### config.mk
export PLATFORM = asap7
export DESIGN_NAME = servo_angle_scheduler
export DESIGN_NICKNAME = d
export VERILOG_FILES = /design/src/rtl/servo_angle_scheduler.sv
export SDC_FILE = /design/constraint.sdc
export NUM_CORES = 1
export LEC_CHECK = 0
export BUFFER_PORTS_ARGS = -buffer_cell BUFx2_ASAP7_75t_R
export CAP_MARGIN = 25
export CORE_UTILIZATION = 50
export CORNER = BC
export CTS_BUF_LIST = BUFx8_ASAP7_75t_R
export CTS_CLUSTER_DIAMETER = 25
export DETAILED_ROUTE_END_ITERATION = 8
export PLACE_DENSITY_LB_ADDON = 0.2
export SKIP_CTS_REPAIR_TIMING = 1
export SYNTH_ARGS = -nofsm -noshare
export SYNTH_HDL_FRONTEND = slang
export SYNTH_SLANG_ARGS = --single-unit
export TNS_END_PERCENT = 20
### constraint.sdc
# times in ps, capacitances in fF
create_clock -name clk -period 550 [get_ports clk]
set_clock_uncertainty 20 [all_clocks]
set_input_delay 110 -clock clk [delete_from_list [all_inputs] [get_ports clk]]
set_output_delay 110 -clock clk [all_outputs]
set_load 5 [all_outputs]
### src/rtl/servo_angle_scheduler.sv
// Servo frame controller: slews each joint toward its target once per frame through a
// shared angle-to-cycles mapper and drives registered PWM pulses from one frame counter.
module servo_angle_scheduler #(
    parameter int N_JOINTS     = 4,
    parameter int FRAME_CYCLES = 1000000,
    parameter int STEP_DEG     = 2,
    parameter int MAX_DEG      = 180,
    parameter int RESET_CYCLES = 25000
) (
    input  logic                clk,
    input  logic                rst,
    input  logic                cmd_valid,
    output logic                cmd_ready,
    input  logic [2:0]          cmd_joint,
    input  logic [15:0]         cmd_angle,
    output logic                cmd_err,
    output logic [15:0]         map_angle,
    input  logic [24:0]         map_cycles,
    output logic [N_JOINTS-1:0] pwm,
    output logic                busy,
    output logic                frame_done
);

    localparam int                JW         = (N_JOINTS > 1) ? $clog2(N_JOINTS) : 1;
    localparam logic [24:0]       FRAME_LAST = 25'(FRAME_CYCLES - 1);
    localparam logic [24:0]       RESET_W    = 25'(RESET_CYCLES);
    localparam logic [15:0]       MAX_A      = 16'(MAX_DEG);
    localparam logic [15:0]       STEP_U     = 16'(STEP_DEG);
    localparam logic signed [16:0] STEP_S    = 17'(STEP_DEG);
    localparam logic [JW-1:0]     J_LAST     = JW'(N_JOINTS - 1);

    typedef enum logic [1:0] {S_IDLE, S_SLEW, S_LATCH, S_DONE} state_t;

    state_t              state_q, state_d;
    logic [JW-1:0]       j_q, j_d;
    logic [24:0]         cnt_q;
    logic [15:0]         cur_q    [N_JOINTS];
    logic [15:0]         target_q [N_JOINTS];
    logic [24:0]         shadow_q [N_JOINTS];
    logic [24:0]         active_q [N_JOINTS];
    logic [15:0]         map_angle_q;
    logic [N_JOINTS-1:0] pwm_q;
    logic                cmd_err_q;

    logic                cmd_fire_s;
    logic [15:0]         clamp_s;
    logic                bad_cmd_s;
    logic signed [16:0]  diff_s;
    logic [15:0]         cur_next_s;

    assign cmd_ready  = ~rst;
    assign cmd_fire_s = cmd_valid && cmd_ready;
    assign cmd_err    = cmd_err_q;
    assign map_angle  = map_angle_q;
    assign pwm        = pwm_q;
    assign busy       = (state_q != S_IDLE);
    assign frame_done = (state_q == S_DONE);

    // Frame counter
    always_ff @(posedge clk) begin
        if (rst) begin
            cnt_q <= 25'd0;
        end else if (cnt_q == FRAME_LAST) begin
            cnt_q <= 25'd0;
        end else begin
            cnt_q <= cnt_q + 25'd1;
        end
    end

    // Sequencer state register
    always_ff @(posedge clk) begin
        if (rst) begin
            state_q <= S_IDLE;
            j_q     <= '0;
        end else begin
            state_q <= state_d;
            j_q     <= j_d;
        end
    end

    // Sequencer next state
    always_comb begin
        state_d = state_q;
        j_d     = j_q;
        case (state_q)
            S_IDLE: begin
                if (cnt_q == 25'd0) state_d = S_SLEW;
                else                state_d = S_IDLE;
            end
            S_SLEW:  state_d = S_LATCH;
            S_LATCH: begin
                if (j_q == J_LAST) begin
                    state_d = S_DONE;
                    j_d     = '0;
                end else begin
                    state_d = S_SLEW;
                    j_d     = j_q + JW'(1);
                end
            end
            S_DONE:  state_d = S_IDLE;
            default: state_d = S_IDLE;
        endcase
    end

    // Bounded slew step; 17-bit signed difference cannot wrap
    always_comb begin
        diff_s = $signed({1'b0, target_q[j_q]}) - $signed({1'b0, cur_q[j_q]});
        if (diff_s > STEP_S) begin
            cur_next_s = cur_q[j_q] + STEP_U;
        end else if (diff_s < -STEP_S) begin
            cur_next_s = cur_q[j_q] - STEP_U;
        end else begin
            cur_next_s = target_q[j_q];
        end
    end

    // Command checks
    always_comb begin
        if (cmd_angle > MAX_A) clamp_s = MAX_A;
        else                   clamp_s = cmd_angle;
        bad_cmd_s = (cmd_angle > MAX_A) || (int'(cmd_joint) >= N_JOINTS);
    end

    // Target table and error pulse
    always_ff @(posedge clk) begin
        if (rst) begin
            for (int k = 0; k < N_JOINTS; k++) target_q[k] <= 16'd0;
            cmd_err_q <= 1'b0;
        end else begin
            for (int k = 0; k < N_JOINTS; k++) begin
                if (cmd_fire_s && (int'(cmd_joint) == k)) target_q[k] <= clamp_s;
            end
            cmd_err_q <= cmd_fire_s && bad_cmd_s;
        end
    end

    // Current angles, mapper input and shadow widths
    always_ff @(posedge clk) begin
        if (rst) begin
            for (int k = 0; k < N_JOINTS; k++) begin
                cur_q[k]    <= 16'd0;
                shadow_q[k] <= RESET_W;
            end
            map_angle_q <= 16'd0;
        end else begin
            if (state_q == S_SLEW) begin
                cur_q[j_q]  <= cur_next_s;
                map_angle_q <= cur_next_s;
            end
            if (state_q == S_LATCH) shadow_q[j_q] <= map_cycles;
        end
    end

    // Atomic shadow-to-active load at frame end, and pulse generation
    always_ff @(posedge clk) begin
        if (rst) begin
            for (int k = 0; k < N_JOINTS; k++) active_q[k] <= RESET_W;
            pwm_q <= '0;
        end else begin
            if (cnt_q == FRAME_LAST) begin
                for (int k = 0; k < N_JOINTS; k++) active_q[k] <= shadow_q[k];
            end
            for (int k = 0; k < N_JOINTS; k++) pwm_q[k] <= (cnt_q < active_q[k]);
        end
    end

endmodule

== Word level (Yosys, flattened, before mapping) ==
Memories as Yosys holds them, arrays and structs flattened. A register that Yosys moved wholly into a read port is not among the register bits.
Index checks and enable logic that the tools add are counted.

* Register bits: 50
* Bits in writable memories: 328
* Input port bits: 47
* Output and inout port bits: 24
* Memories kept: 4

* Add/subtract/negate cells: 5
* Order comparisons: 8
* Eq/ne operators: 8
* Muxes and demuxes: 48
* Bitwise gates (word level): 9
* Reductions and logical operators: 14

{| class="wikitable"
|+ Memories
! memory !! words !! width !! read ports !! clocked after memory_dff !! wr ports !! line !! text
|-
| active_q || 4 || 25 || 4 || 0 || 4 || 40 || <nowiki>logic [24:0] active_q [N_JOINTS];</nowiki>
|-
| shadow_q || 4 || 25 || 4 || 0 || 4 || 39 || <nowiki>logic [24:0] shadow_q [N_JOINTS];</nowiki>
|-
| cur_q || 4 || 16 || 1 || 1 || 4 || 37 || <nowiki>logic [15:0] cur_q [N_JOINTS];</nowiki>
|-
| target_q || 4 || 16 || 1 || 1 || 4 || 38 || <nowiki>logic [15:0] target_q [N_JOINTS];</nowiki>
|}

{| class="wikitable"
|+ Operator list
! kind !! count
|-
| $mux 16 || 8
|-
| $mux 25 || 5
|-
| $lt 25x25->1 || 4
|-
| $mux 1 || 26
|-
| $add 25x1->25 const B || 1
|-
| $eq 25x20->1 const B || 1
|-
| $logic_not 25->1 || 1
|-
| $reduce_or 25->1 || 1
|-
| $gt 17x3->1 const B || 1
|-
| $lt 17x2->1 const B || 1
|-
| $sub 16x16->17 || 1
|-
| $add 16x2->16 const B || 1
|-
| $gt 16x8->1 const B || 1
|-
| $mux 2 || 8
|-
| $reduce_or 16->1 || 1
|-
| $sub 16x2->16 const B || 1
|-
| $or 1x1->1 || 8
|-
| $pmux 2 s4 || 1
|-
| $eq 2x2->1 const B || 3
|-
| $eq 3x3->1 const B || 2
|-
| $logic_and 1x1->1 || 6
|-
| $eq 3x2->1 const B || 1
|-
| $ge 3x3->1 const B || 1
|-
| $logic_not 3->1 || 1
|-
| other kinds (7) || 7
|}

== Longest topological paths before layout ==
Gate-level depths: netlist of run 1.

* Word-level depth: 7
* Depth in mapped cells: 21
* Mapped depth without buffers: 16

== Least setup slack after synthesis of run 1 ==
No wires, ideal clock.

* Path type: reg2reg
* From: register (tool-made name)
* To: register map_angle_q[5] (netlist: map_angle[5])
* Library setup time: 12.4 ps
* Arrival time: 471.9 ps
* Data required time: 517.6 ps
* Path slack: 45.6 ps
* Stages on the path, launching flop included: 22
* Clock period less this slack: 504.4 ps
* Cells stage by stage: DFFHQNx1 > BUFx12f > BUFx12f > BUFx3 > OR2x2 > OAI21x1 > AOI21x1 > INVx1 > FAx1 > INVx1 > MAJx2 > AOI21x1 > AO221x1 > XNOR2x2 > OR5x1 > OR5x1 > BUFx3 > AND2x4 > BUFx6f > AO32x1 > AOI211x1 > OAI22x1

{| class="wikitable"
|+ RTL lines
! item !! line !! text
|-
| to (signal assigned) || 148 || <nowiki>map_angle_q <= cur_next_s;</nowiki>
|-
| to (decl) || 41 || <nowiki>logic [15:0] map_angle_q;</nowiki>
|}

==> key figures, run 1 <==
Synth
  • Flops & latches, synth: between 300 and 400
  • Syn_area_per_cell: approximately 0.13 µm²
  • Top cell type by total area after synthesis: DFFHQNx1
  • Count leader, synth: DFFHQNx1
  • Count of different cell masters after synthesis: 45
  • Seq/Total Area, Yosys: 0.392
  • Synth top area share: 0.392
  • Synth Net Count: around 2000
  • Post-synthesis instance total: 1951
  • Synth Flop Type: DFFHQNx1
  • Yosys synthesis warning count: 1
  • Top post-synthesis cells by count: DFFHQNx1 (348), INVx1 (231), NAND2x1 (222)
  • Async SR Flop Fraction: 0
  • Cell Area, Synth: 259 µm²
  • Ranking of synthesized cells by area: DFFHQNx1 (39%), NAND2x1 (7.5%), OA211x2 (6.3%)

Min path
  • Hold worst-path end: cur_q[0][0]$_SDFFCE_PN0P_
  • WHS Path Cells: 1
  • Hold WC Path Type: flop to flop
  • HP Start: cur_q[0][0]$_SDFFCE_PN0P_

Die
  • Die H: 24.8 µm
  • IO Count: 71
  • Die area: 613 µm²
  • Die width: approximately 25 µm
  • Initial core utilization: 0.509
  • # rows: 83
  • Total core area: 508 µm²

Layout
  • ANT cells: 0
  • Layout cell share with drive strength beyond 1: 0.308
  • Nets@finish: 1998
  • Final Cell Area: 270 µm²
  • Final core occ: 0.532
  • Synthesis-to-finish area growth: 4.36%

Outcome
  • Outcome: complete, no violations

Critical path
  • R2R Path End: cur_q[3][5]$_DFFE_PP_
  • Reg-to-reg slack, setup: 22 ps
  • Critical path arrival: 557 ps
  • WS Path Type: flop to flop
  • Reg2reg path depth: 18
  • Crit path required time: 579 ps
  • Critical Path Sink Type: flop
  • Startpoint class of the critical path: flop
  • Crit path max fanout: 17

Placement
  • GPL Wtd Cong: 0.606
  • Place WS: just over 8 ps
  • # port buffers: 70
  • Hpwl dp: 3810 µm
  • Post-DP Area: about 260 µm²

Timing
  • Final Cycle Share: 0.961
  • Fin. max-slew vios: 0
  • Final Setup Violations: 0
  • Slew @ Worst Pin: 191 ps
  • Final hold violation count: 0
  • Worst slew margin: 0.404
  • Post-route setup TNS: 0 ps
  • Minimum clock period: between 500 and 600 ps
  • Final worst slack: ~22 ps
  • RSZ-0062 raised after global routing: false
  • Max Fclk: 1890 MHz
  • Final hold slack: 15.5 ps

Routing
  • Drt drc: 0
  • Via count: 17400
  • Detail Route Antenna Nets: 0
  • Wire per inst: ~2.5 µm
  • Iter 0 DRT Violations: about 420
  • DRT Pass-1 Iters: 4
  • Drt via density: 8.13
  • Post-Route WL: 5400 µm

CTS
  • CTS root buf: BUFx8
  • Clock sinks: between 300 and 400
  • CTS tree: built
  • TritonCTS Buffers: 41
  • Clk Latency, worst-skew pair: 65 ps
  • CTS max path bufs: 3
  • Htree depth: 2
  • CTS clk-pin slew, worst paths: 12 ps

Global route
  • Via count of the first global-routing pass: 15500
  • Gr ovfl total: 0
  • GRT Overall Usage: 0.104
  • Largest net degree at the start of global routing: approximately 70
  • First-pass GRT wire length: 8280 µm

Job
  • Max-Cap Viols: 0

Power and ir drop
  • VDD IR max: 6.40 mV
  • Leak: 182 nW
  • Cell Pwr Density: 12500 nW/µm²
critical path, stage by stage (launching register included):
cell and delay, ps:
DFFHQNx2 55, BUFx3 25, NAND2x1 7, OA211x2 27, AOI21x1 16, INVx1 26
FAx1 22, INVx1 14, MAJx2 25, AOI21x1 20, AO221x1 39, XNOR2x2 28
OR5x1 30, OR5x1 50, AND2x4 32, NOR2x2 19, AOI211x1 19, BUFx6f 20
OAI22x1 11
per-stage QoR:
stage	total power, W	std cells
floorplan	0.00249	1951
global placement	0.00261	2069
detailed placement	0.00262	2070
CTS	0.00336	2142
global route	0.00347	2145
finish	0.00338	2145
cells in the final DEF, fill, tap and decap left out, drive strengths merged, types with 3 or more instances in the layout:
cell / n
MAJ: 36
AO32: 10
NOR2: 55
AO221: 21
XOR2: 19
OR3: 70
DFFHQN: 348
AND4: 12
OAI21: 84
OAI22: 45
OA211: 139
OR4: 19
AOI211: 12
AND2: 68
AND3: 47
AO21: 93
NAND2: 222
OA21: 85
AND5: 3
BUF: 138
AO22: 41
INV: 256
AOI21: 19
OA22: 3
AOI22: 12
OA31: 8
AOI221: 4
AO211: 27
OR5: 8
OR2: 39
XNOR2: 29
routing by layer:
metal	global-route usage	wire (µm)	up-vias
M7	0	0	-
M6	0	0	0
M5	0.0232	153	0
M4	0.0173	379	123
M3	0.217	2680	796
M2	0.248	2190	9786
M1	-	-	6727
where the power goes:
part / internal (W) / leakage (nW) / switching, W
Clock: 0.000406 / 8.04 / 0.000353
Combinational: 0.000640 / 118 / 0.000877
Sequential: 0.00106 / 55.3 / 0.0000499
worst max-delay path by stage:
stage | from | endpoint | cells past startpoint
2_1_floorplan | flop | map_angle[5]$_SDFFE_PP0P_ | 21
3_3_place_gp | flop | cur_q[3][5]$_DFFE_PP_ | 16
3_5_place_dp | flop | cur_q[3][5]$_DFFE_PP_ | 16
4_1_cts | flop | cur_q[3][5]$_DFFE_PP_ | 16
5_1_grt | flop | cur_q[3][5]$_DFFE_PP_ | 18
6_report | flop | cur_q[3][5]$_DFFE_PP_ | 18
cell families after synthesis:
kind of cell	Yosys count	synth area share
simple gates	547	0.190
flops	348	0.392
fa+ha+maj	37	0.0190
compound gates	605	0.289
buf+inv	366	0.0807
xor+xnor	48	0.0298
flip-flops by register name (all words and copies together), names as in the netlist, named ones only:
signal and flops:
active_q 100, cmd_err 1, cnt_q 25, cur_q 64
j_q 2, map_angle 16, pwm 4, shadow_q 100
state_q 2, target_q 32
final cells by class:
type | instances | area [µm²]
Timing Repair Buffer | 90 | 7.22
Clock buffer | 48 | 8.40
Multi-Input combinational cell | 1237 | 137
Fill cell | 2547 | 238
Tap cell | 166 | 4.84
Clock inverter | 24 | 1.36
Sequential cell | 348 | 101
Inverter | 232 | 10.2
Power figures use the tool's default switching activity.
==> run 2, diff against run 1 <==
Clock period 550 ps to 675 ps, I/O delays scaled along.
==> key figures, run 2 (synthesis results as in run 1) <==
Timing
  • Post-route setup TNS: 0 ps
  • Final hold violation count: 0
  • Final Cycle Share: 0.889
  • Final worst slack: 74.9 ps
  • Worst slew margin: 0.329
  • Slew @ Worst Pin: 215 ps
  • Max Fclk: 1670 MHz
  • Minimum clock period: 600 ps
  • Fin. max-slew vios: 0
  • Final Setup Violations: 0
  • Final hold slack: 15.5 ps
  • RSZ-0062 raised after global routing: false

Routing
  • Post-Route WL: 5340 µm
  • Wire per inst: 2.50 µm
  • Iter 0 DRT Violations: 393
  • Drt via density: 8.09
  • DRT Pass-1 Iters: 4
  • Drt drc: 0
  • Detail Route Antenna Nets: 0
  • Via count: 17300

Layout
  • Synthesis-to-finish area growth: 3.96%
  • Final cell count without fillers: 2135
  • Biggest regs: active_q: 100 flops, shadow_q: 100 flops, cur_q: 64 flops
  • Most common cell after layout, fill and taps aside: DFFHQNx1
  • Layout cell share with drive strength beyond 1: 0.303
  • Nets@finish: 1990
  • ANT cells: 0
  • Commonest cells after routing, fill and taps aside: DFFHQNx1 (347), INVx1 (245), NAND2x1 (222)
  • Final core occ: 0.530

Job
  • Max-Cap Viols: 0

Critical path
  • Critical path arrival: around 630 ps
  • Critical Path Sink Type: flop
  • Crit path max fanout: 30
  • Crit path required time: 703 ps
  • Startpoint class of the critical path: flop
  • WS Path Type: flop to flop

Global route
  • Gr ovfl total: 0
  • Largest net degree at the start of global routing: between 100 and 150
  • Via count of the first global-routing pass: ~15000
  • First-pass GRT wire length: 8260 µm
  • GRT Overall Usage: 0.104

Power and ir drop
  • Net Switching: about 0.0010 W
  • Clock Power Share: 0.225
  • Comb power frac: 0.445
  • Leak: 180 nW
  • VDD IR max: roughly 5.3 mV
  • Proportion of power drawn by flip-flops and latches: 0.330
  • Sw Share: 0.377
  • Cell-internal power: between 0.0015 and 0.002 W
  • Cell Pwr Density: 10200 nW/µm²

Die
  • Die H: 24.8 µm
  • IO Count: 71
  • Initial core utilization: 0.509
  • Total core area: 508 µm²
  • Die width: 24.8 µm
  • Die area: between 600 and 700 µm²
  • # rows: 83

CTS
  • Clk Latency, worst-skew pair: between 60 and 70 ps
  • CTS tree: built
  • CTS max path bufs: 3
  • CTS root buf: BUFx8
  • Htree depth: 2
  • CTS clk-pin slew, worst paths: 12 ps
  • TritonCTS Buffers: 41
  • Clock sinks: 348

Placement
  • # port buffers: 70
  • Hpwl dp: between 3000 and 4000 µm
  • Place WS: 88.0 ps
  • GPL Wtd Cong: 0.603
  • Placed Cells: roughly 2100

Min path
  • Hold WC Path Type: flop to flop

Outcome
  • Outcome: complete, no violations
[run 2: cell types whose count changed in the layout (fill, tap and decap cells not counted), sizes merged]
cell,before,now
BUF,138,131
INV,256,253
[run 2: cell type report]
cell class                 count  area (µm²)
tap                          166        4.84
inverter                     232        10.2
multi-input combinational   1237         137
clock buffer                  49        8.57
clock inverter                21        1.09
sequential                   348         101
fill                        2572         239
timing repair buffer          82        6.28
[run 2: power by group through the flow]
stage	registers (W)	clock network [W]	logic (W)
finish	0.000901	0.000615	0.00122
global route	0.000904	0.000646	0.00126
CTS	0.000902	0.000623	0.00121
detailed placement	0.000927	0	0.00121
global placement	0.000927	0	0.00120
floorplan	0.000916	0	0.00112
[run 2: path summary, 6_finish.rpt]
path                              from                   endpoint  slack [ps]  cells past startpoint
max                               flop      cur_q[3][5]$_DFFE_PP_          75                     17
min          cur_q[0][9]$_SDFFCE_PN0P_  cur_q[0][9]$_SDFFCE_PN0P_          15                      1
max reg2reg                       flop      cur_q[3][5]$_DFFE_PP_          75                     17
min reg2reg  cur_q[0][9]$_SDFFCE_PN0P_  cur_q[0][9]$_SDFFCE_PN0P_          15                      1
[run 2: critical path, stage by stage (launching register included)]
cell	delay (ps)
DFFHQNx2	84
BUFx3	43
OR2x2	24
OAI21x1	9
AOI21x1	18
INVx1	26
FAx1	22
INVx1	13
MAJx2	25
AOI21x1	19
AO221x1	39
XNOR2x2	28
OR5x1	30
OR5x1	52
AND2x4	33
NOR2x2	21
AOI211x1	46
OAI22x1	23
[run 2: layer usage]
| metal | global-route usage | wire (µm) | share of wire |
|---|---|---|---|
| M6 | 0 | 1 | 0.00019 |
| M3 | 0.214 | 2640 | 0.49 |
| M5 | 0.0239 | 151 | 0.028 |
| M4 | 0.0162 | 349 | 0.065 |
| M2 | 0.249 | 2200 | 0.41 |
| M7 | 0 | 0 | 0 |
[run 2: per-stage QoR]
step                      cell area (µm²)  total power [W]
after floorplan                       259          0.00203
after global placement                260          0.00213
after detailed placement              260          0.00213
after CTS                             269          0.00273
after global routing                  269          0.00281
final                                 269          0.00273
==> run 3, diff against run 2 <==
Settings changed: SLEW_MARGIN set to 15.
Clock period 675 ps to 570 ps, I/O delays scaled along.
==> key figures, run 3 (synthesis results as in run 1) <==
Timing
  • Slew @ Worst Pin: 252 ps
  • Final worst slack: around 32 ps
  • Post-route setup TNS: 0 ps
  • Worst slew margin: 0.214
  • Minimum clock period: roughly 540 ps
  • Final Setup Violations: 0
  • Final Cycle Share: 0.944
  • Max Fclk: about 1900 MHz
  • RSZ-0062 raised after global routing: false
  • Fin. max-slew vios: 0
  • Final hold violation count: 0

Routing
  • DR WL M3: 2710 µm
  • Drt drc: 0
  • DRT Pass-1 Iters: 4
  • M4 wire len: 387 µm
  • Post-Route WL: around 5400 µm
  • Via count: around 17000
  • M2 WL: 2150 µm
  • Drt via density: 8.11
  • Iter 0 DRT Violations: 414
  • Wire per inst: 2.53 µm
  • Detail Route Antenna Nets: 0

Layout
  • ANT cells: 0
  • Nets@finish: 1993
  • Layout cell share with drive strength beyond 1: 0.306
  • Most common cell after layout, fill and taps aside: DFFHQNx1
  • Commonest cells after routing, fill and taps aside: DFFHQNx1 (347), INVx1 (244), NAND2x1 (222)
  • Synthesis-to-finish area growth: 4.22%
  • Biggest regs: active_q: 100 flops, shadow_q: 100 flops, cur_q: 64 flops

Die
  • Initial core utilization: 0.509
  • Total core area: between 500 and 600 µm²
  • # rows: 83
  • Die area: 613 µm²
  • Die H: 24.8 µm
  • IO Count: 71
  • Die width: 24.8 µm

Min path
  • Hold WC Path Type: flop to flop

CTS
  • CTS root buf: BUFx8
  • Clock sinks: 348
  • CTS clk-pin slew, worst paths: 12 ps
  • Htree depth: 2
  • CTS max path bufs: 3
  • CTS tree: built
  • TritonCTS Buffers: 41
  • Clk Latency, worst-skew pair: 66 ps

Placement
  • GPL Wtd Cong: 0.594
  • # port buffers: 70
  • Place WS: 24.6 ps
  • Hpwl dp: 3820 µm

Power and ir drop
  • VDD IR max: 6.43 mV
  • Leak: 181 nW
  • Cell Pwr Density: 12100 nW/µm²

Job
  • Max-Cap Viols: 0

Outcome
  • Outcome: complete, no violations

Critical path
  • WS Path Type: flop to flop
  • Crit path max-delay family: compound AO/OA/AOI/OAI gates
  • Critical path's slowest cell: DFFHQNx3
  • CP Cell Sequence: INVx6, AO211x2, AO211x2, INVx1, FAx1, INVx1, MAJx2, AOI21x1, AO221x1, XNOR2x2, OR5x1, OR5x1, AND2x4, NOR2x2, AOI211x1, BUFx6f, OAI22x1
  • Critical Path Sink Type: flop
  • Crit path required time: 599 ps
  • Critical Path Max Stage Delay: 73 ps
  • Crit path max fanout: 32
  • Critical path arrival: ~570 ps
  • Buffers & Inverters on Critical Path: 4
  • Startpoint class of the critical path: flop

Global route
  • First-pass GRT wire length: 8370 µm
  • Largest net degree at the start of global routing: 129
  • Gr ovfl total: 0
  • Via count of the first global-routing pass: 15800
  • GRT Overall Usage: 0.105
run 3: path summary, 6_finish.rpt:
path	from	endpoint	slack (ps)	cells past startpoint
hold / removal	cur_q[1][9]$_SDFFCE_PN0P_	cur_q[1][9]$_SDFFCE_PN0P_	16	1
setup / recovery	flop	cur_q[3][5]$_DFFE_PP_	32	17
setup reg to reg	flop	cur_q[3][5]$_DFFE_PP_	32	17
hold reg to reg	cur_q[1][9]$_SDFFCE_PN0P_	cur_q[1][9]$_SDFFCE_PN0P_	16	1
run 3: layout make-up:
cell class,instances,area (µm²)
inverters,232,10.2
flip-flops and latches,348,102
fillers,2614,238
repair buffers,85,6.60
clock buffers,50,8.75
clock inverters,24,1.25
multi-input cells,1237,137
well taps,166,4.84
run 3: per-layer routing:
metal  vias up  share of wire  global-route usage
M7           -              0                   0
M6           0              0                   0
M5           2          0.030              0.0260
M4         130          0.071              0.0184
M3         834           0.50               0.219
M2        9690           0.40               0.246
M1        6720              -                   -
run 3: where the power goes:
part           switching (W)  internal [W]  total (W)
clock               0.000340      0.000406   0.000746
sequential         0.0000481       0.00102    0.00107
combinational       0.000847      0.000617    0.00146
total                0.00124       0.00204    0.00328
run 3: per-stage QoR:
step | util | instance area, µm² | hold WS, ps | std cells | total power (W)
after floorplan | - | 259 | 14.1 | 1951 | 0.00241
after global placement | 0.511 | 260 | 15.0 | 2067 | 0.00253
after detailed placement | 0.511 | 260 | 15.1 | 2067 | 0.00253
after CTS | 0.531 | 270 | 15.6 | 2141 | 0.00326
after global routing | 0.531 | 270 | 15.8 | 2142 | 0.00337
final | 0.531 | 270 | 15.6 | 2142 | 0.00328
